[config.mk]
export PLATFORM = asap7
export DESIGN_NAME = fetch_unit
export DESIGN_NICKNAME = d
export VERILOG_FILES = /design/src/rtl/fetch_unit.sv
export SDC_FILE = /design/constraint.sdc
export NUM_CORES = 1
export LEC_CHECK = 0
export BUFFER_PORTS_ARGS = -buffer_cell BUFx2_ASAP7_75t_R
export CORE_MARGIN = 2
export CORE_UTILIZATION = 49
export CORNER = BC
export DETAILED_ROUTE_END_ITERATION = 12
export GPL_ROUTABILITY_DRIVEN = 0
export PLACE_DENSITY = 0.85
export SYNTH_ARGS = -nofsm -noshare
export SYNTH_HDL_FRONTEND = slang
export SYNTH_SLANG_ARGS = --single-unit
export TNS_END_PERCENT = 1
[constraint.sdc]
# times in ps, capacitances in fF
create_clock -name clk -period 190 [get_ports clk]
set_clock_uncertainty 10 [all_clocks]
set_input_delay 38 -clock clk [delete_from_list [all_inputs] [get_ports clk]]
set_output_delay 38 -clock clk [all_outputs]
set_load 0.5 [all_outputs]
[src/rtl/fetch_unit.sv]
// Instruction fetch sequencer: one memory read per start pulse, result latched into IR.
// Optional FETCH_ALIGN_TRAP_EN: a misaligned PC raises fault instead of fetching.
module fetch_unit #(
    parameter int unsigned TIMEOUT = 15,
    parameter int unsigned CNT_W   = 4
) (
    input  logic        clk,
    input  logic        reset,
    input  logic        start,
    input  logic [15:0] PC,
    input  logic        mem_r,
    input  logic [15:0] mem_data,
    output logic [15:0] mem_addr,
    output logic        mem_en,
    output logic [15:0] IR,
    output logic        ir_valid,
    output logic        busy,
    output logic        timeout,
    output logic        fault
);

    typedef enum logic {
        IDLE,
        WAIT
    } state_e;

    localparam logic [CNT_W-1:0] CNT_LAST = CNT_W'((TIMEOUT == 0) ? 0 : TIMEOUT - 1);

    state_e           state_q, state_d;
    logic [15:0]      addr_q, addr_d;
    logic             en_q, en_d;
    logic [15:0]      ir_q, ir_d;
    logic             irv_q, irv_d;
    logic             busy_q, busy_d;
    logic             tmo_q, tmo_d;
    logic             fault_q, fault_d;
    logic [CNT_W-1:0] cnt_q, cnt_d;

    logic misaligned;
    logic tmo_hit;

`ifdef FETCH_ALIGN_TRAP_EN
    assign misaligned = PC[0];
`else
    assign misaligned = 1'b0;
`endif

    assign tmo_hit = (TIMEOUT != 0) && (cnt_q == CNT_LAST);

    always_comb begin
        state_d = state_q;
        addr_d  = addr_q;
        en_d    = en_q;
        ir_d    = ir_q;
        irv_d   = irv_q;
        busy_d  = busy_q;
        cnt_d   = cnt_q;
        tmo_d   = 1'b0;
        fault_d = 1'b0;

        case (state_q)
            IDLE: begin
                if (start) begin
                    irv_d = 1'b0;
                    if (misaligned) begin
                        fault_d = 1'b1;
                    end else begin
                        // Bit 0 is dropped: word-aligned access regardless of PC[0].
                        addr_d  = PC & 16'hFFFE;
                        en_d    = 1'b1;
                        busy_d  = 1'b1;
                        cnt_d   = '0;
                        state_d = WAIT;
                    end
                end
            end
            WAIT: begin
                // Ready wins over an expiring timeout on the same edge.
                if (mem_r) begin
                    ir_d    = mem_data;
                    irv_d   = 1'b1;
                    en_d    = 1'b0;
                    busy_d  = 1'b0;
                    state_d = IDLE;
                end else if (tmo_hit) begin
                    en_d    = 1'b0;
                    busy_d  = 1'b0;
                    tmo_d   = 1'b1;
                    state_d = IDLE;
                end else begin
                    cnt_d = cnt_q + 1'b1;
                end
            end
            default: state_d = IDLE;
        endcase
    end

    always_ff @(posedge clk) begin
        if (reset) begin
            state_q <= IDLE;
            addr_q  <= '0;
            en_q    <= 1'b0;
            ir_q    <= '0;
            irv_q   <= 1'b0;
            busy_q  <= 1'b0;
            tmo_q   <= 1'b0;
            fault_q <= 1'b0;
            cnt_q   <= '0;
        end else begin
            state_q <= state_d;
            addr_q  <= addr_d;
            en_q    <= en_d;
            ir_q    <= ir_d;
            irv_q   <= irv_d;
            busy_q  <= busy_d;
            tmo_q   <= tmo_d;
            fault_q <= fault_d;
            cnt_q   <= cnt_d;
        end
    end

    assign mem_addr = addr_q;
    assign mem_en   = en_q;
    assign IR       = ir_q;
    assign ir_valid = irv_q;
    assign busy     = busy_q;
    assign timeout  = tmo_q;
    assign fault    = fault_q;

endmodule

==> results.md, run 1 <==
* Setup Total Neg Slack at 0 ps
* Final instance area at 30.7 um2
* Dominant synthesized flop cell: DFFHQNx1
* First-pass GRT wire length at between 800 and 900 um
* Post-DRT Antenna Nets at 0
* Clk pin slew, worst setup/hold paths at ~28 ps
* Vias in the first global route at about 1.7k
* Clock root buffer master: BUFx2
* CP endpoint kind: flop
* Drt total wl at 530 um
* Pre-antenna DRT Iters at 3
* Number of CTS-inserted buffers at 5
* Worst skew pair latency at ~39 ps
* CTS tree: done
* Die area at between 100 and 150 um2
* Clock Tree Buf Depth at 2
* Post-cts sizing count at 0
* Remaining Overflow, GRT at 0
* CP Max Fanout at 17
* Sink Count at 39
* Final setup viols at 0
* Period Utilization, post-route at 0.948
* CP Data Arrival Time at 202 ps
* Netlist cell types at 24
* CP Cell Sequence: INVx3 -> NAND2x1 -> OA211x2
* DRC Markers at 0
* Iteration-0 DRC Markers at 34
* Relative max-transition margin at 0.734
* Leading area contributor after synthesis: DFFHQNx1
* Maximum VDD drop at around 4.3 mV
* Layout Area Growth over Synthesis at 28.2%
* WL/cell at about 1.7 um
* Tmin final at 180 ps
* Max-Cap Viols at 0
* Largest net degree at the start of global routing at 23
* Setup Buffers After CTS at 0
* Placed inst area at 29.8 um2
* Worst EP required at between 200 and 250 ps
* Top-area cell type share of the netlist area at 0.475
* Die Y-Extent at 11.0 um
* Critical Path Source Type: flop
* Sequential area share after synthesis at 0.475
* Mean area per synthesized cell at 0.129 um2
* Nets at between 200 and 300
* Mapped Area at about 24 um2
* Synth area leaders: DFFHQNx1 (48%), OA211x2 (16%), NAND2x1 (7.3%), AO21x1 (6.9%), INVx1 (6.9%)
* Core Area at approximately 47 um2
* Commonest cells after routing, fill and taps aside: BUFx2 (75), DFFHQNx1 (39), INVx1 (38)
* Die width at about 11 um
* CP Class: flop to flop
* Fraction of layout cells with a size suffix above 1 at 0.492
* Slowest cell on crit path: DFFHQNx1
* Row cnt at 25
* ANT cells at 0
* I/O pins at 73
* Worst-margin pin slew at around 85 ps
* Yosys reg bits at 39
* Synth Warn # at 1
* Starting Density at 0.513
* HPWL Detailed at around 420 um
* Pwr Density at between 20000 and 25000 nW/um2
* Buffers added on ports at 69
* Commonest non-fill, non-tap cell in the layout: BUFx2
* Via count at approximately 1.8k
* Tot GR Track Use at 0.0535
* Fin util at 0.658
* Leakage at between 15 and 20 nW
* Post-synthesis async set-or-reset flop share at 0
* Hold WC Path Type: input pin to flop
* Worst stage delay on the critical path at approximately 58 ps
* Final hold vios at 0
* Status: finished clean
* RSZ-0062 raised after global routing: false
* Fmax at approximately 5.6 GHz
* Max Slew Vio Count at 0
* Hold_buf cts at 1
* H-tree levels at 2
* Vias per inst at 5.78
* Fill cell count at around 270
* Post-synthesis cell count at between 150 and 200
[routing by layer]
layer  routed length, um  GRT usage  vias to the layer above
M7                     0          0                        -
M6                     0          0                        0
M5                    33     0.0260                        0
M4                    59     0.0341                       36
M3                   212     0.0882                      116
M2                   224      0.117                      874
M1                     -          -                      742
[logic make-up after synthesis]
group	Yosys count	synth area share
and+or+nand+nor	34	0.133
buffers and inverters	54	0.124
DFF	39	0.475
AOI/OAI and AO/OA	58	0.266
other	1	0.00183
[Yosys cell counts, types with 2 or more instances]
library cell and number:
NOR2x1 3, OR4x1 3, AO21x1 19, AND2x2 2
INVx1 38, OA211x2 32, DFFHQNx1 39, NAND2x1 20
BUFx3 4, BUFx2 10, OA21x2 3
[path summary, 6_finish.rpt]
| kind | from | to | slack, ps | depth (start not counted) |
|---|---|---|---|---|
| setup / recovery | state_q | IR[4] | 10 | 3 |
| hold / removal | mem_data[13] | IR[13] | 6 | 2 |
| setup reg to reg | state_q | IR[4] | 10 | 3 |
| hold reg to reg | ir_valid | ir_valid | 38 | 2 |
[layout make-up]
| type | count | area (um2) | share of cell area |
|---|---|---|---|
| tap | 50 | 1.46 | 0.0475 |
| inverter | 39 | 1.74 | 0.0565 |
| clock inverter | 1 | 0.0729 | 0.00238 |
| tie | 2 | 0.0875 | 0.00285 |
| clock buffer | 7 | 0.714 | 0.0233 |
| timing repair buffer | 76 | 5.69 | 0.185 |
| sequential | 39 | 11.4 | 0.371 |
| multi-input combinational | 92 | 9.56 | 0.312 |
[stage by stage]
stage               std cells  hold slack, ps  total power, mW  setup WS, ps
floorplan                 187            22.7            0.434          37.5
detailed placement        297            36.7            0.476          8.34
global route              306            3.22            0.673          3.84
CTS                       306            5.13            0.659          9.47
global placement          297            35.6            0.475          9.76
finish                    306            5.58            0.655          9.90
[state kept, by name (all words and copies together), names as in the netlist]
| name | cells |
|---|---|
| IR | 16 |
| mem_addr | 15 |
| cnt_q | 4 |
| busy | 1 |
| ir_valid | 1 |
| state_q | 1 |
| timeout | 1 |
[critical path, delay by kind of cell (launching register included)]
family                 cells  cell delay (ps)
AND/OR/NAND/NOR            1               48
flip-flops                 1               58
buffers and inverters      1               23
AO/OA/AOI/OAI              1               32
[where the power goes]
group          switching [mW]  internal (mW)  leakage (nW)
Sequential             0.0121          0.332          6.33
Clock                   0.105         0.0866         0.582
Combinational          0.0501         0.0690          11.3
Power figures use the tool's default switching activity.
==> run 2: changes to the inputs <==
--- a/config.mk
+++ b/config.mk
@@ -6,6 +6,7 @@
 export NUM_CORES = 1
 export LEC_CHECK = 0
 export BUFFER_PORTS_ARGS = -buffer_cell BUFx2_ASAP7_75t_R
+export CORE_ASPECT_RATIO = 0.75
 export CORE_MARGIN = 2
 export CORE_UTILIZATION = 49
 export CORNER = BC
@@ -15,4 +16,4 @@
 export SYNTH_ARGS = -nofsm -noshare
 export SYNTH_HDL_FRONTEND = slang
 export SYNTH_SLANG_ARGS = --single-unit
-export TNS_END_PERCENT = 1
+export TNS_END_PERCENT = 100
==> run 2 against run 1 <==
  * Worst hold slack better by 0.50 ps
  * Register-to-register slack better by 14 ps
  * Count of clock-buffer cells in the layout is the same
  * Combinational power hardly changed
  * Non-clock buffer count unchanged
  * Sequential share of layout area rose by 0.28 points
  * Via count grew 3.9%
  * Cell count shrank 2.6%
  * Highest routed layer unchanged
==> results.md, run 2 (same netlist as run 1, synthesis figures left out) <==
* Status: finished clean
* Via count at 1837 (+3.9%)
* Hold depth at 2 (unchanged)
* HPWL Detailed at 409 um (-2.9%)
* Leakage at 18.2 nW (about the same)
* H-tree levels at 2 (unchanged)
* Tmin final at 166 ps (-13.7 ps)
* Core Area at 45.3 um2 (-2.9%)
* Max-Cap Viols at 0 (unchanged)
* Largest net degree at the start of global routing at 36 (+57%)
* Fraction of layout cells with a size suffix above 1 at 0.492 (unchanged)
* Drt total wl at 517 um (-2.5%)
* Final setup viols at 0 (unchanged)
* Max Slew Vio Count at 0 (unchanged)
* Maximum VDD drop at 6.37 mV (+47%)
* CP Data Arrival Time at 188 ps (-14 ps)
* Layout Area Growth over Synthesis at 27.2%
* Setup Total Neg Slack at 0 ps (unchanged)
* CP Max Fanout at 6 (-11)
* Fill cell count at 269 (-1.5%)
* Period Utilization, post-route at 0.876 (-0.0722)
* Hold WC Path Type: input pin to flop
* R2r endpoint: cnt_q[3]
* Max reg flops at 16 (unchanged)
* # placed instances at 289 (-2.7%)
* Commonest cells after routing, fill and taps aside: BUFx2 (75), DFFHQNx1 (39), INVx1 (38)
* Clk pin slew, worst setup/hold paths at 28 ps (about the same)
* Nets at 291 (unchanged)
* Min-Delay Endpoint: IR[13]
* Post-DRT Antenna Nets at 0 (unchanged)
* Fmax at 6.01 GHz (+8.3%)
* First-pass GRT wire length at 835 um (-0.60%)
* Number of CTS-inserted buffers at 5 (unchanged)
* Sink Count at 39 (unchanged)
* Worst skew pair latency at 38 ps (about the same)
* Min-delay src: mem_data[13]
* Critical Path Source Type: flop
* CTS tree: done
* Worst reg-to-reg setup slack at 24 ps (+14 ps)
* Fin util at 0.672 (+0.0143)
* Worst R2R Path Depth at 4 (+1)
* I/O pins at 73 (unchanged)
* Remaining Overflow, GRT at 0 (unchanged)
* RSZ-0062 raised after global routing: false
* Clock Tree Buf Depth at 2 (unchanged)
* Tot GR Track Use at 0.0534 (-0.000190)
* DRC Markers at 0 (unchanged)
* Relative max-transition margin at 0.726 (-0.00870)
* Clock root buffer master: BUFx2
* Die Y-Extent at 10.1 um (-8.5%)
* ANT cells at 0 (unchanged)
* Vias per inst at 6.16 (+6.7%)
* CP Class: flop to flop
* Total power at 0.653 mW (-0.37%)
* Worst EP required at 211 ps (about the same)
* Vias in the first global route at 1691 (-0.24%)
* Final hold vios at 0 (unchanged)
* Post-cts sizing count at 0 (unchanged)
* Commonest non-fill, non-tap cell in the layout: BUFx2
* RR Startpoint: state_q
* Worst-margin pin slew at 87.8 ps (+2.78 ps)
* Pwr Density at 21400 nW/um2 (+0.39%)
* Die area at 121 um2 (+0.49%)
* Iteration-0 DRC Markers at 113 (+230%)
* Row cnt at 21 (-16%)
* Buffers added on ports at 69 (unchanged)
* Die width at 12.1 um (+9.8%)
* Starting Density at 0.528 (+0.0152)
* Pre-antenna DRT Iters at 2 (-1)
* CP endpoint kind: flop
* WL/cell at 1.73 um (+0.17%)
* Non-filler instance count after layout at 298 (-2.6%)
[run 2: worst max-delay path, stage by stage, from the launching register on]
cell      delay [ps]
DFFHQNx1          62
OR2x6             27
AO31x2            24
AND2x2            17
OA211x2           18
[run 2: per-stage QoR]
| stage | hold WS [ps] | setup WS [ps] | cell area, um2 |
|---|---|---|---|
| after floorplan | 22.7 | 37.5 | 24.0 |
| after detailed placement | 35.2 | 21.8 | 29.6 |
| after CTS | 5.45 | 23.7 | 30.5 |
| after global placement | 35.2 | 23.2 | 29.6 |
| final | 6.08 | 23.6 | 30.5 |
| after global routing | 3.15 | 17.5 | 30.5 |
[run 2: final cells by class]
type | instances | area, um2 | share of cell area
clock inverter | 1 | 0.0729 | 0.00239
tie | 2 | 0.0875 | 0.00287
timing repair buffer | 76 | 5.69 | 0.187
clock buffer | 7 | 0.714 | 0.0235
tap | 42 | 1.22 | 0.0402
inverter | 39 | 1.74 | 0.0570
multi-input combinational | 92 | 9.56 | 0.314
sequential | 39 | 11.4 | 0.373
[run 2: how the worst max path moves through the flow]
stage,start,to,slack [ps],cells after the start
after global placement,state_q,cnt_q[3],23,4
after detailed placement,state_q,cnt_q[3],22,4
final,state_q,cnt_q[3],24,4
after global routing,state_q,IR[6],18,3
after CTS,state_q,cnt_q[3],24,4
after floorplan,state_q,cnt_q[3],38,5
[run 2: per-layer routing]
metal	vias to the layer above	routed length, um	share of wire	global-route usage
M1	742	-	-	-
M2	913	207	0.40	0.119
M3	130	216	0.42	0.0907
M4	52	52	0.10	0.0284
M5	0	41	0.079	0.0255
M6	0	0	0	0
M7	-	0	0	0
[run 2: report_power, final]
part / internal, mW / total (mW) / switching, mW
Sequential: 0.332 / 0.345 / 0.0123
Combinational: 0.0691 / 0.119 / 0.0497
Clock: 0.0867 / 0.190 / 0.103
Total: 0.488 / 0.653 / 0.165
[run 2: timing repair]
item / CTS / global route
setup endpoints to repair: 0 / 0
setup buffers: 0 / 0
endpoints found under the hold margin: 2 / 0
hold buffers: 1 / 0
==> run 3: changes to the inputs <==
--- a/config.mk
+++ b/config.mk
@@ -5,14 +5,15 @@
 export SDC_FILE = /design/constraint.sdc
 export NUM_CORES = 1
 export LEC_CHECK = 0
+export ABC_AREA = 1
 export BUFFER_PORTS_ARGS = -buffer_cell BUFx2_ASAP7_75t_R
 export CORE_ASPECT_RATIO = 0.75
 export CORE_MARGIN = 2
-export CORE_UTILIZATION = 49
+export CORE_UTILIZATION = 50
 export CORNER = BC
 export DETAILED_ROUTE_END_ITERATION = 12
 export GPL_ROUTABILITY_DRIVEN = 0
-export PLACE_DENSITY = 0.85
+export PLACE_DENSITY = 0.86
 export SYNTH_ARGS = -nofsm -noshare
 export SYNTH_HDL_FRONTEND = slang
 export SYNTH_SLANG_ARGS = --single-unit
==> run 3 against run 2 <==
  * Clock power decreased by 13%
  * Global-route usage is essentially flat
  * Routed wire length increased by 1.5%
  * Register-to-register slack better by 2 ps
  * Setup slack better by 1.8 ps
  * Synthesized area is 3.7% higher
  * Largest cell class unchanged
  * Largest power group unchanged
==> results.md, run 3 <==
* Status: finished clean
* Global Route M4 Usage at 0.0411 (+0.0127)
* CP Class: flop to flop
* CTS tree: done
* Worst EP required at 211 ps (about the same)
* Drt total wl at 525 um (+1.5%)
* Remaining Overflow, GRT at 0 (unchanged)
* Nets at 303 (+4.1%)
* CP Cell Sequence: NAND2x2 -> BUFx3 -> OA21x2 -> OA21x2
* Pwr Density at 20200 nW/um2 (-5.9%)
* Post-DRT Antenna Nets at 0 (unchanged)
* Final setup viols at 0 (unchanged)
* Most frequent cell after synthesis: OA21x2
* Worst-margin pin slew at 62.4 ps (-25.4 ps)
* Switching share of power at 0.255 (+0.00221)
* M4 wire length at 74 um (+42%)
* Buf/Inv on CP at 1 (+1)
* CP Data Arrival Time at 185 ps (-2 ps)
* GRT M2 Usage at 0.116 (-0.00212)
* Row cnt at 22 (+4.8%)
* Fin Hold WS at 2.13 ps (-3.95 ps)
* Netlist cell types at 21 (-13%)
* Clk pin slew, worst setup/hold paths at 25 ps (-3 ps)
* Buffers added on ports at 69 (unchanged)
* Top-area cell type share of the netlist area at 0.458 (-0.0167)
* M3 GRT Util at 0.0824 (-0.00825)
* Fmax at 6.08 GHz (+1.1%)
* Commonest non-fill, non-tap cell in the layout: BUFx2
* Maximum VDD drop at 5.86 mV (-7.9%)
* WL M3 at 192 um (-11%)
* Setup Total Neg Slack at 0 ps (unchanged)
* Crit-path leading delay family: flip-flops
* Die area at 123 um2 (+1.0%)
* Clock power share at 0.264 (-0.026)
* CP endpoint kind: flop
* Tot GR Track Use at 0.0531 (-0.000275)
* CP Max Fanout at 8 (+2)
* Internal cell power at 0.470 mW (-3.7%)
* Commonest cells after routing, fill and taps aside: BUFx2 (76), OA21x2 (63), DFFHQNx1 (39), INVx1 (39)
* Largest net degree at the start of global routing at 20 (-44%)
* Mean area per synthesized cell at 0.127 um2 (-1.6%)
* Leading area contributor after synthesis: DFFHQNx1
* Vias per inst at 5.84 (-5.2%)
* Iteration-0 DRC Markers at 57 (-50%)
* Vias in the first global route at 1770 (+4.7%)
* Die width at 12.1 um (+0.52%)
* ANT cells at 0 (unchanged)
* Synth Warn # at 1 (unchanged)
* HPWL Detailed at 428 um (+4.6%)
* Max reg flops at 16 (unchanged)
* Post-synthesis async set-or-reset flop share at 0 (unchanged)
* RSZ-0062 raised after global routing: false
* Setup Buffers After CTS at 0 (unchanged)
* Clock Tree Buf Depth at 2 (unchanged)
* Core Area at 47.8 um2 (+5.5%)
* M2 WL at 222 um (+7.2%)
* Pre-antenna DRT Iters at 3 (+1)
* Synth area leaders: DFFHQNx1 (46%), OA21x2 (26%), INVx1 (6.9%), NAND2x1 (3.2%), NOR2x1 (3.2%)
* Fraction of layout cells with a size suffix above 1 at 0.578 (+0.0862)
* GRT busiest layer: M2
* Hold WC Path Type: input pin to flop
* Sink Count at 39 (unchanged)
* Final hold vios at 0 (unchanged)
* Layout Area Growth over Synthesis at 26.0%
* Critical Path Source Type: flop
* Worst skew pair latency at 37 ps (about the same)
* I/O pins at 73 (unchanged)
* P_sw at 0.161 mW (-2.6%)
* Number of CTS-inserted buffers at 5 (unchanged)
* Dominant synthesized flop cell: DFFHQNx1
* Period Utilization, post-route at 0.866 (-0.00954)
* Slowest cell on crit path: DFFHQNx1
* H-tree levels at 2 (unchanged)
* Sequential area share after synthesis at 0.458 (-0.0167)
* Max-Cap Viols at 0 (unchanged)
* First-pass GRT wire length at 839 um (+0.48%)
* Worst stage delay on the critical path at 63 ps (about the same)
* Most used cell, CP: OA21x2
* Die Y-Extent at 10.1 um (+0.48%)
* Post-synthesis cell count at 196 (+5.4%)
* Max Slew Vio Count at 0 (unchanged)
* Logic pwr share at 0.196 (+0.014)
* WL/cell at 1.68 um (-3.0%)
* Relative max-transition margin at 0.805 (+0.0793)
* Total power at 0.631 mW (-3.4%)
* Flop pwr share at 0.541 (+0.013)
* Commonest cells post-synth: OA21x2 (63), DFFHQNx1 (39), INVx1 (39)
* DRC Markers at 0 (unchanged)
* Tmin final at 165 ps (-1.81 ps)
* Yosys reg bits at 39 (unchanged)
* Starting Density at 0.519 (-0.00908)
* Mapped Area at 24.8 um2 (+3.7%)
* Via count at 1823 (-0.76%)
* Leakage at 18.9 nW (+3.8%)
* Clock root buffer master: BUFx2
## run 3: through the flow
stage               setup WS (ps)  instances  utilization  area, um2
global placement             24.3        303        0.638       30.5
CTS                          25.8        312        0.654       31.3
floorplan                    42.2        197            -       24.9
global route                 19.9        312        0.654       31.3
detailed placement           23.8        303        0.638       30.5
finish                       25.4        312        0.654       31.3
## run 3: cell type report
type | count | area (um2)
Fill cell | 259 | 16.5
Sequential cell | 39 | 11.4
Tie cell | 2 | 0.0875
Tap cell | 44 | 1.28
Timing Repair Buffer | 75 | 5.60
Multi-Input combinational cell | 100 | 10.2
Clock buffer | 8 | 0.671
Inverter | 44 | 2.03
## run 3: path summary, 6_finish.rpt
path,end,depth (start not counted),slack (ps),startpoint
max reg2reg,mem_addr[10],4,25,state_q
min reg2reg,mem_addr[1],2,37,mem_addr[1]
max,mem_addr[10],4,25,state_q
min,IR[1],2,2,mem_data[1]
## run 3: repair_timing
item                                   in CTS  in global routing
endpoints found under the hold margin       2                  0
resized for setup                           0                  0
hold buffers                                1                  0
setup endpoints to repair                   0                  0
## run 3: power groups by stage
stage / sequential [mW] / combinational [mW] / clock [mW]
after global routing: 0.342 / 0.131 / 0.174
after global placement: 0.353 / 0.123 / 0
after detailed placement: 0.353 / 0.124 / 0
after CTS: 0.341 / 0.125 / 0.168
final: 0.341 / 0.123 / 0.166
after floorplan: 0.350 / 0.0868 / 0
## run 3: routing by layer
metal	up-vias	share of wire
M7	-	0
M3	121	0.37
M6	0	0
M1	751	-
M5	0	0.067
M2	916	0.42
M4	35	0.14
## run 3: kinds of logic (layout without fill, tap and decap cells)
| kind of cell | count (synthesis) | after routing | share of synthesized area |
|---|---|---|---|
| compound gates | 76 | 76 | 0.317 |
| other cells | 1 | 2 | 0.00176 |
| buf+inv | 56 | 127 | 0.128 |
| simple gates | 24 | 24 | 0.0952 |
| flops | 39 | 39 | 0.458 |
